### src/rtl/packet_decoder.sv
// rtl/packet_decoder.sv - framed byte-stream decoder: SYNC, DEST, SOURCE, LENGTH, payload
//
// Purpose: pulls packets out of a UART byte stream and forwards the payload
// with start/end markers and the header fields latched alongside.
//
// Ports:
//   ipClk        in   clock, rising edge
//   reset        in   synchronous active-high reset
//   ipRxData     in   [7:0] received byte
//   ipRxValid    in   one-cycle strobe qualifying ipRxData (no backpressure)
//   opPktData    out  [7:0] payload byte, one cycle after its input strobe
//   opPktValid   out  qualifies opPktData
//   opPktSoP     out  first payload byte of the packet
//   opPktEoP     out  last payload byte of the packet
//   opPktDest    out  [7:0] destination byte of the current packet
//   opPktSource  out  [7:0] source byte of the current packet
//   opPktLength  out  [7:0] payload length of the current packet
//   opError      out  one-cycle pulse on zero length or inter-byte timeout
`timescale 1ns/1ps
module packet_decoder #(
    parameter logic [7:0] SYNC_BYTE      = 8'h55,
    parameter int         TIMEOUT_CYCLES = 1000
) (
    input  logic       ipClk,
    input  logic       reset,
    input  logic [7:0] ipRxData,
    input  logic       ipRxValid,
    output logic [7:0] opPktData,
    output logic       opPktValid,
    output logic       opPktSoP,
    output logic       opPktEoP,
    output logic [7:0] opPktDest,
    output logic [7:0] opPktSource,
    output logic [7:0] opPktLength,
    output logic       opError
);

    localparam int                 CNT_W    = $clog2(TIMEOUT_CYCLES + 1);
    // The counter reaches TIMEOUT_CYCLES on the edge where it currently holds this value.
    localparam logic [CNT_W-1:0]   CNT_LAST = CNT_W'(TIMEOUT_CYCLES - 1);

    typedef enum logic [2:0] {
        S_IDLE,
        S_DEST,
        S_SOURCE,
        S_LENGTH,
        S_PAYLOAD
    } state_t;

    state_t           state_q;
    logic [CNT_W-1:0] gap_cnt_q;
    logic [CNT_W-1:0] gap_cnt_d;
    logic [7:0]       rem_cnt_q;
    logic [7:0]       data_q;
    logic             valid_q;
    logic             sop_q;
    logic             eop_q;
    logic [7:0]       dest_q;
    logic [7:0]       source_q;
    logic [7:0]       length_q;
    logic             error_q;
    logic             timeout_hit;

    // A valid byte on the expiry cycle takes priority over the timeout.
    assign timeout_hit = (state_q != S_IDLE) && !ipRxValid && (gap_cnt_q == CNT_LAST);

    always_comb begin
        gap_cnt_d = gap_cnt_q;
        if ((state_q == S_IDLE) || ipRxValid || timeout_hit) begin
            gap_cnt_d = '0;
        end else begin
            gap_cnt_d = gap_cnt_q + CNT_W'(1);
        end
    end

    always_ff @(posedge ipClk) begin
        if (reset) begin
            state_q   <= S_IDLE;
            gap_cnt_q <= '0;
            rem_cnt_q <= 8'h00;
            data_q    <= 8'h00;
            valid_q   <= 1'b0;
            sop_q     <= 1'b0;
            eop_q     <= 1'b0;
            dest_q    <= 8'h00;
            source_q  <= 8'h00;
            length_q  <= 8'h00;
            error_q   <= 1'b0;
        end else begin
            valid_q   <= 1'b0;
            sop_q     <= 1'b0;
            eop_q     <= 1'b0;
            error_q   <= 1'b0;
            gap_cnt_q <= gap_cnt_d;

            if (timeout_hit) begin
                error_q <= 1'b1;
                state_q <= S_IDLE;
            end else if (ipRxValid) begin
                case (state_q)
                    S_IDLE: begin
                        if (ipRxData == SYNC_BYTE) begin
                            state_q <= S_DEST;
                        end
                    end
                    S_DEST: begin
                        dest_q  <= ipRxData;
                        state_q <= S_SOURCE;
                    end
                    S_SOURCE: begin
                        source_q <= ipRxData;
                        state_q  <= S_LENGTH;
                    end
                    S_LENGTH: begin
                        length_q <= ipRxData;
                        if (ipRxData == 8'h00) begin
                            error_q <= 1'b1;
                            state_q <= S_IDLE;
                        end else begin
                            rem_cnt_q <= ipRxData;
                            state_q   <= S_PAYLOAD;
                        end
                    end
                    S_PAYLOAD: begin
                        // SYNC_BYTE is ordinary data here; only the count ends the packet.
                        data_q    <= ipRxData;
                        valid_q   <= 1'b1;
                        sop_q     <= (rem_cnt_q == length_q);
                        eop_q     <= (rem_cnt_q == 8'd1);
                        rem_cnt_q <= rem_cnt_q - 8'd1;
                        if (rem_cnt_q == 8'd1) begin
                            state_q <= S_IDLE;
                        end
                    end
                    default: begin
                        state_q <= S_IDLE;
                    end
                endcase
            end
        end
    end

    assign opPktData   = data_q;
    assign opPktValid  = valid_q;
    assign opPktSoP    = sop_q;
    assign opPktEoP    = eop_q;
    assign opPktDest   = dest_q;
    assign opPktSource = source_q;
    assign opPktLength = length_q;
    assign opError     = error_q;

endmodule

### config.mk
export PLATFORM = asap7
export DESIGN_NAME = packet_decoder
export DESIGN_NICKNAME = d
export VERILOG_FILES = /design/src/rtl/packet_decoder.sv
export SDC_FILE = /design/constraint.sdc
export NUM_CORES = 1
export LEC_CHECK = 0
export CORE_UTILIZATION = 55
export CORNER = TC
export CTS_CLUSTER_DIAMETER = 5
export DETAILED_ROUTE_END_ITERATION = 10
export DONT_BUFFER_PORTS = 1
export HOLD_SLACK_MARGIN = 6.0
export PLACE_DENSITY_LB_ADDON = 0.12
export SYNTH_ARGS = -nofsm -noshare
export SYNTH_HDL_FRONTEND = slang
export SYNTH_SLANG_ARGS = --single-unit
### constraint.sdc
# times in ps, capacitances in fF
create_clock -name ipClk -period 290 [get_ports ipClk]
set_clock_uncertainty 5 [all_clocks]
set_input_delay 29 -clock ipClk [delete_from_list [all_inputs] [get_ports ipClk]]
set_output_delay 29 -clock ipClk [all_outputs]
set_load 2 [all_outputs]
==> results.ini, run 1 <==
[sta]
min_period_over_period = 0.944
tightest_slew_ps = 94.4
rsz0062_at_grt = false
hold_viol_final = 0
holdWs_ps = 10.0
worst_slack_ps = 16.3
finalSetupTns_ps = 0
final_max_slew_viol_count = 0
fin_crit_ps = 274
setup_viol = 0
fmax_mhz = 3650
slew-limit-headroom = 0.705

[clock_network]
cts.sinks = 57
path_clk_slew_ps = 30
cts_root_buf = BUFx2
cts_max_path_buffers = 2
clock_latency_ps = 61
cts-resized-gates = 0
cts_buffers = 9
cts_tree = done
h-tree-depth = 3

[synthesis]
synth_area_um2 = 39.1
synth_xor_area_frac = 0.0410
syn-num-nets = 316
yosys.area.top_type = DFFHQNx1
synth_adder_area_share = 0
synth_seq_area_share = 0.425
synth_simple_gate_area_share = 0.208
netlist_instances = 305
synth_compound_area_frac = 0.229
yosys.cell_types.count = 29
synth_area_per_cell_um2 = 0.128
synth_top_area_share = 0.425
ys_ff_latch = 57
synth_comb_area_leader = compound AO/OA/AOI/OAI gates
synth_area_leaders = DFFHQNx1 42%, OA211x2 10%, NAND2x1 6.5%
synth_warnings = 1
synth-async-reset-ratio = 0
synth_top_flop_cell = DFFHQNx1

[power]
leakagePower_nw = 45.0
power.density_mw_per_mm2 = 9660
peakVddDrop_uv = 3440

[final_layout]
drive_above_1_share = 0.362
nNetsFinal = 354
syn_to_final_growth_pct = 13.8
final_common_cell = DFFHQNx1
antenna_cells = 0
final_cell_mix = 57 x DFFHQNx1, 47 x INVx1, 39 x BUFx2

[worst_setup_path]
rr_endpoint = rem_cnt_q[0]
path_class = reg2reg
crit_required_ps = 334
r2r_slack_ps = 16
cp_max_fo = 8
r2r_start = state_q[2]
arrival_ps = 318
cp-startpoint = state_q[2]
end_kind = register
start_kind = register
crit_path_end = rem_cnt_q[0]
r2r_cells = 6

[global_route]
grt_pass1_vias = 2660
grt_pass1_wl_um = 1280
grt_usage = 0.0929
grt_max_degree = 28
overflow = 0

[route]
drtIter0Drc = 59
wire_per_inst_um = 1.99
finalWirelength_um = 811
wl_m4_um = 91
drtPass1Iterations = 4
route.detailed.drc = 0
wl_m2_um = 319
postRouteAntennaNets = 0
wl_m3_um = 372
dr_total_vias = 2874
via_per_inst = 7.04

[run]
cap_violations = 0

[worst_hold_path]
min_from = ipRxData[5]
min_path_type = in2reg

[floorplan]
die-area_um2 = 109
row_count = 30
die_w_um = 10.4
core_area_um2 = 67.8
pin_count = 47
die_height_um = 10.4
start_util = 0.577

[place]
place_ws_ps = 14.4
io_buffers = 0
gp_congestion = 0.528
dpl.hpwl_um = 528

[run_status]
status = finished clean

## metrics by stage
step | util | total power (W) | cells | area [um2]
finish | 0.657 | 0.000430 | 408 | 44.5
global route | 0.657 | 0.000438 | 408 | 44.5
global placement | 0.594 | 0.000248 | 358 | 40.3
detailed placement | 0.594 | 0.000248 | 358 | 40.3
CTS | 0.649 | 0.000430 | 402 | 44.0
floorplan | - | 0.000251 | 305 | 39.1
## report_power, final
part | total (W) | internal (W) | switching [W]
Combinational | 0.0000161 | 0.00000607 | 0.0000100
Sequential | 0.000231 | 0.000231 | 0.000000137
Clock | 0.000183 | 0.0000931 | 0.0000901
Total | 0.000430 | 0.000330 | 0.000100
## final cells by class
type / instances / area, um2
sequential: 57 / 16.6
fill: 363 / 23.3
clock inverter: 3 / 0.219
tap: 60 / 1.75
timing repair buffer: 47 / 3.69
inverter: 47 / 2.06
clock buffer: 13 / 1.49
multi-input combinational: 181 / 18.7
## cell families (layout without fill, tap and decap cells)
logic type      count (synthesis)  in the layout
simple gates                   90             90
flops                          57             57
xor+xnor                       10             10
buf+inv                        67            110
compound gates                 81             81
## timing repair
action	in CTS	in global routing
setup endpoints to repair	0	3
setup buffers	0	5
hold buffers	28	1
endpoints found under the hold margin	57	1
## synth_stat cells (3+ instances only)
library cell,number
NOR2x1,9
INVx1,47
OA211x2,34
NAND2x1,29
AO21x1,23
AOI21x1,3
AND4x1,5
OR4x1,6
DFFHQNx1,57
OR3x1,7
XNOR2x2,8
AND3x1,21
OA21x2,7
OAI21x1,5
AND2x2,5
OR2x2,4
AOI211x1,4
BUFx2,16
## how the worst min path moves through the flow
stage / depth (start not counted) / to
floorplan: 2 / rem_cnt_q[0]
global placement: 1 / rem_cnt_q[5]
detailed placement: 1 / rem_cnt_q[5]
CTS: 3 / rem_cnt_q[7]
global route: 3 / opPktData[7]
finish: 4 / rem_cnt_q[5]
## layer usage
metal / global-route usage / part of all wire
M7: 0 / 0
M3: 0.172 / 0.46
M4: 0.0418 / 0.11
M5: 0.0307 / 0.033
M2: 0.211 / 0.39
M6: 0 / 0
## state kept, by name, indices dropped and copies added, names as in the netlist
register / cells
gap_cnt_q: 10
opError: 1
opPktData: 8
opPktDest: 8
opPktEoP: 1
opPktLength: 8
opPktSoP: 1
opPktSource: 8
opPktValid: 1
rem_cnt_q: 8
state_q: 3
## worst max-delay path, cell delays in order, from the launching register on
cell and delay (ps):
DFFHQNx1 61, INVx1 16, OR5x1 44, OA211x2 51
OA211x2 44, AOI211x1 17, BUFx2 24
Note: power is estimated with default switching activity, not from simulation.
==> run 2: changes to the inputs <==
--- a/config.mk
+++ b/config.mk
@@ -5,7 +5,11 @@
 export SDC_FILE = /design/constraint.sdc
 export NUM_CORES = 1
 export LEC_CHECK = 0
-export CORE_UTILIZATION = 55
+export CELL_PAD_IN_SITES_DETAIL_PLACEMENT = 0
+export CELL_PAD_IN_SITES_GLOBAL_PLACEMENT = 1
+export CORE_ASPECT_RATIO = 1.5
+export CORE_MARGIN = 1
+export CORE_UTILIZATION = 49
 export CORNER = TC
 export CTS_CLUSTER_DIAMETER = 5
 export DETAILED_ROUTE_END_ITERATION = 10
==> run 2 against run 1 <==
Compared with the run above: power rose by 3.6%; critical path type unchanged; sequential power barely moved; utilization fell by 7.8 points; largest power group unchanged; fmax fell by 1.1%; worst setup slack got worse by 3.1 ps; clock-buffer cell count rose by 3; final cell count rose by 4.7%; critical path depth rose by 1; die area rose by 11%; final area rose by 1.6%; routed wire length rose by 9.0%; critical endpoint unchanged; hold slack improved by 1.8 ps.
==> results.ini, run 2 (synthesized netlist as in run 1, its figures left out) <==
[power]
power.density_mw_per_mm2 = 9850  ; +1.9%
leakagePower_nw = 45.0  ; about the same
peakVddDrop_uv = 2400  ; -30%
power_w = 0.000446  ; +3.6%

[worst_hold_path]
min_from = ipRxData[7]
min_path_type = in2reg

[run]
cap_violations = 0  ; unchanged

[clock_network]
clock_latency_ps = 61  ; about the same
path_clk_slew_ps = 19  ; -11 ps
cts_buffers = 9  ; unchanged
cts.sinks = 57  ; unchanged
cts-resized-gates = 0  ; unchanged
cts_root_buf = BUFx4
cts_tree = done
cts_max_path_buffers = 2  ; unchanged
h-tree-depth = 3  ; unchanged

[route]
postRouteAntennaNets = 0  ; unchanged
via_per_inst = 6.60  ; -6.2%
drtIter0Drc = 84  ; +42%
finalWirelength_um = 884  ; +9.0%
drtPass1Iterations = 2  ; -2
dr_total_vias = 2820  ; -1.9%
route.detailed.drc = 0  ; unchanged
wire_per_inst_um = 2.07  ; +4.2%

[global_route]
grt_pass1_wl_um = 1330  ; +4.4%
grt_max_degree = 23  ; -18%
overflow = 0  ; unchanged
grt_usage = 0.0913  ; -0.00157
grt_pass1_vias = 2712  ; +2.0%

[sta]
rsz0062_at_grt = false
finalSetupTns_ps = 0  ; unchanged
tightest_slew_ps = 128  ; +34.1 ps
min_period_over_period = 0.955  ; +0.0108
hold_viol_final = 0  ; unchanged
slew-limit-headroom = 0.599  ; -0.106
holdWs_ps = 11.8  ; +1.77 ps
fmax_mhz = 3610  ; -1.1%
final_max_slew_viol_count = 0  ; unchanged
setup_viol = 0  ; unchanged
fin_crit_ps = 277  ; +3.14 ps

[worst_setup_path]
critical_path_buf_inv_count = 3  ; +1
crit_required_ps = 338  ; +4 ps
r2r_start = state_q[1]
crit_family = buffers and inverters
crit_chain = BUFx3, OR5x1, OA211x2, BUFx3, OAI21x1, BUFx2, AOI211x1
cp_max_fo = 11  ; +3
worst_path_max_delay_cell = DFFHQNx1
arrival_ps = 325  ; +7 ps
cp_common_cell = BUFx3
cp-startpoint = state_q[1]
end_kind = register
max_stage_delay_ps = 64  ; +3 ps
start_kind = register
path_class = reg2reg

[final_layout]
drive_above_1_share = 0.360  ; -0.00184
nNetsFinal = 353  ; -0.28%
ff_latch_area_um2 = 16.6  ; unchanged
finalNonFillerCells = 427  ; +4.7%
top_register = gap_cnt_q
syn_to_final_growth_pct = 15.6
multiInputGateArea_um2 = 18.7  ; unchanged
final_common_cell = DFFHQNx1
antenna_cells = 0  ; unchanged
final_cell_mix = 57 x DFFHQNx1, 47 x INVx1, 34 x OA211x2
final.fill_count = 432  ; +19%
largest_reg_flops = 10  ; unchanged

[floorplan]
row_count = 40  ; +33%
start_util = 0.501  ; -0.0765
die_height_um = 12.9  ; +24%
core_area_um2 = 78.1  ; +15%
die_w_um = 9.30  ; -11%
pin_count = 47  ; unchanged
die-area_um2 = 120  ; +11%

[place]
place_inst = 380  ; +6.1%
gp_congestion = 0.542  ; +2.6%
dpl.hpwl_um = 593  ; +12%
io_buffers = 0  ; unchanged

[run_status]
status = finished clean

## run 2: changes by cell type in the layout (fill, tap and decap cells not counted)
| cell | before | now |
|---|---|---|
| BUFx4f | 1 | 4 |
| BUFx6f | 0 | 1 |
| BUFx10 | 1 | 2 |
| BUFx3 | 18 | 16 |
| BUFx24 | 1 | 0 |
| BUFx4 | 0 | 9 |
| INVx3 | 3 | 0 |
| BUFx2 | 39 | 30 |
## run 2: layout make-up
class / count / share of cell area
Sequential cell: 57 / 0.367
Multi-Input combinational cell: 181 / 0.414
Inverter: 47 / 0.0454
Timing Repair Buffer: 46 / 0.0809
Clock buffer: 16 / 0.0412
Tap cell: 80 / 0.0515
## run 2: power breakdown
part / total [W] / internal (W) / switching (W)
logic: 0.0000168 / 0.00000665 / 0.0000101
clock network: 0.000197 / 0.000113 / 0.0000843
registers: 0.000232 / 0.000232 / 0.000000137
total: 0.000446 / 0.000351 / 0.0000945
## run 2: path summary, 6_finish.rpt
| kind | to | depth (start not counted) | slack (ps) |
|---|---|---|---|
| setup / recovery | rem_cnt_q[0] | 7 | 13 |
| hold / removal | rem_cnt_q[7] | 3 | 12 |
| setup reg to reg | rem_cnt_q[0] | 7 | 13 |
| hold reg to reg | gap_cnt_q[8] | 2 | 61 |
## run 2: timing repair
item                       CTS  global route
setup buffers                0             2
hold buffers                27             2
setup endpoints to repair    0             2
hold endpoints to repair    49             7
## run 2: worst register-to-register path: cells and delay by family (launching register included)
kind,cells,stage delay (ps)
buffers and inverters,3,84
AOI/OAI and AO/OA,3,80
DFF,1,64
and+or+nand+nor,1,37
## run 2: routing by layer
layer	vias to the layer above	routed length, um	part of all wire	global-route usage
M4	42	71	0.080	0.0367
M2	1504	290	0.33	0.152
M5	0	35	0.040	0.0365
M3	161	486	0.55	0.216
M1	1113	-	-	-
M6	0	0	0	0
M7	-	0	0	0
## run 2: per-stage QoR
step	worst slack [ps]	util	area [um2]
2_1_floorplan	22.1	-	39.1
3_3_place_gp	18.8	0.526	41.1
3_5_place_dp	18.1	0.526	41.1
4_1_cts	11.3	0.575	44.9
5_1_grt	6.11	0.579	45.3
6_report	13.1	0.579	45.3
==> run 3: changes to the inputs <==
--- a/config.mk
+++ b/config.mk
@@ -9,7 +9,7 @@
 export CELL_PAD_IN_SITES_GLOBAL_PLACEMENT = 1
 export CORE_ASPECT_RATIO = 1.5
 export CORE_MARGIN = 1
-export CORE_UTILIZATION = 49
+export CORE_UTILIZATION = 53
 export CORNER = TC
 export CTS_CLUSTER_DIAMETER = 5
 export DETAILED_ROUTE_END_ITERATION = 10
==> constraint.sdc (replaced) <==
# times in ps, capacitances in fF
create_clock -name ipClk -period 330 [get_ports ipClk]
set_clock_uncertainty 5 [all_clocks]
set_input_delay 33 -clock ipClk [delete_from_list [all_inputs] [get_ports ipClk]]
set_output_delay 33 -clock ipClk [all_outputs]
set_load 2 [all_outputs]
==> run 3 against run 2 <==
Compared with the run above: combinational power shrank 14%; clock power shrank 21%; non-clock buffer count shrank 8; die area shrank 6.2%; final cell count shrank 2.8%; worst setup slack gained 14 ps; final area shrank 2.5%; sequential power shrank 13%; sequential share of layout area grew 0.93 points; power shrank 16%; critical endpoint unchanged.
==> results.ini, run 3 (synthesized netlist as in run 1, its figures left out) <==
[run_status]
status = finished clean

[run]
cap_violations = 0  ; unchanged

[power]
p_seq_frac = 0.545  ; +0.024
p_comb_frac = 0.039  ; about the same
switching_power_w = 0.0000827  ; -12%
pwr-share-clk = 0.416  ; -0.025
power.density_mw_per_mm2 = 8450  ; -14%
switching_share = 0.222  ; +0.00968
leakagePower_nw = 42.7  ; -5.1%
power_w = 0.000373  ; -16%
p_int_w = 0.000290  ; -17%
peakVddDrop_uv = 2060  ; -14%

[place]
dpl.hpwl_um = 578  ; -2.5%
place_inst = 368  ; -3.2%
gp_congestion = 0.549  ; +1.2%
io_buffers = 0  ; unchanged

[sta]
min_period_over_period = 0.918  ; -0.0366
slew-limit-headroom = 0.535  ; -0.0636
fmax_mhz = 3300  ; -8.6%
final_max_slew_viol_count = 0  ; unchanged
rsz0062_at_grt = false
hold_viol_final = 0  ; unchanged
finalSetupTns_ps = 0  ; unchanged
holdWs_ps = 10.9  ; -0.894 ps
tightest_slew_ps = 149  ; +20.4 ps
fin_crit_ps = 303  ; +26.1 ps
setup_viol = 0  ; unchanged

[final_layout]
largest_reg_flops = 10  ; unchanged
drive_above_1_share = 0.345  ; -0.0151
finalNonFillerCells = 415  ; -2.8%
final_common_cell = DFFHQNx1
final_cell_mix = 57 x DFFHQNx1, 47 x INVx1, 42 x BUFx2
nNetsFinal = 345  ; -2.3%
syn_to_final_growth_pct = 12.7
top_register = gap_cnt_q
antenna_cells = 0  ; unchanged

[worst_setup_path]
end_kind = register
crit_required_ps = 375  ; +38 ps
path_class = reg2reg
start_kind = register
arrival_ps = 348  ; +24 ps
cp_max_fo = 15  ; +4
r2r_slack_ps = 27  ; +14 ps

[clock_network]
cts_setup_buffers = 0  ; unchanged
h-tree-depth = 3  ; unchanged
cts_tree = done
cts_buffers = 9  ; unchanged
clock_latency_ps = 62  ; about the same
path_clk_slew_ps = 29  ; +10 ps
cts_root_buf = BUFx2
cts_hold_buf = 30  ; +11%
cts_max_path_buffers = 2  ; unchanged
cts.sinks = 57  ; unchanged
cts-resized-gates = 0  ; unchanged

[route]
via_per_inst = 6.74  ; +2.0%
finalWirelength_um = 861  ; -2.6%
dr_total_vias = 2796  ; -0.85%
drtPass1Iterations = 4  ; +2
wire_per_inst_um = 2.07  ; +0.21%
drtIter0Drc = 78  ; -7.1%
route.detailed.drc = 0  ; unchanged
postRouteAntennaNets = 0  ; unchanged

[global_route]
grt_max_degree = 24  ; +4.3%
grt_usage = 0.0994  ; +0.00806
overflow = 0  ; unchanged
grt_pass1_wl_um = 1330  ; -0.53%
grt_pass1_vias = 2675  ; -1.4%

[floorplan]
core_area_um2 = 71.5  ; -8.5%
row_count = 38  ; -5.0%
pin_count = 47  ; unchanged
die_w_um = 9.02  ; -3.0%
start_util = 0.548  ; +0.0468
die_height_um = 12.5  ; -3.3%
die-area_um2 = 113  ; -6.2%

[worst_hold_path]
min_path_type = in2reg

==> run 3: changes by cell type in the layout (fill, tap and decap cells not counted), sizes merged <==
cell  before  now
BUF       62   54
==> run 3: critical path, stage by stage, from the launching register on <==
cell and delay, ps:
DFFHQNx1 81, OR5x1 50, OA211x2 62, OA211x2 54
AOI211x1 15, BUFx2 22
==> run 3: per-stage QoR <==
stage	area [um2]	worst slack (ps)	util
floorplan	39.1	62.1	-
global placement	40.2	48.9	0.563
detailed placement	40.2	47.2	0.563
CTS	44.1	30.0	0.616
global route	44.1	20.2	0.618
finish	44.1	27.0	0.618
==> run 3: worst paths after layout <==
kind                      from           end  cells after the start
setup / recovery    state_q[0]  rem_cnt_q[0]                      5
hold / removal           reset  rem_cnt_q[7]                      2
setup reg to reg    state_q[0]  rem_cnt_q[0]                      5
hold reg to reg   gap_cnt_q[8]  gap_cnt_q[8]                      2
==> run 3: power by group through the flow <==
| stage | clock network (W) | logic, W | registers, W |
|---|---|---|---|
| finish | 0.000155 | 0.0000145 | 0.000203 |
| global route | 0.000164 | 0.0000151 | 0.000203 |
| global placement | 0 | 0.00000602 | 0.000212 |
| CTS | 0.000156 | 0.0000141 | 0.000203 |
| floorplan | 0 | 0.00000793 | 0.000212 |
| detailed placement | 0 | 0.00000600 | 0.000212 |
==> run 3: routing by layer <==
layer / GRT usage / vias up / wire length (um)
M1: - / 1097 / -
M2: 0.184 / 1478 / 287
M3: 0.217 / 181 / 458
M4: 0.0375 / 40 / 77
M5: 0.0467 / 0 / 39
M6: 0 / 0 / 0
M7: 0 / - / 0
==> run 3: area by class of cell <==
| cell class | count | area, um2 |
|---|---|---|
| Fill cell | 422 | 27.3 |
| Multi-Input combinational cell | 181 | 18.7 |
| Sequential cell | 57 | 16.6 |
| Timing Repair Buffer | 38 | 2.87 |
| Tap cell | 76 | 2.22 |
| Inverter | 47 | 2.06 |
| Clock buffer | 16 | 1.65 |
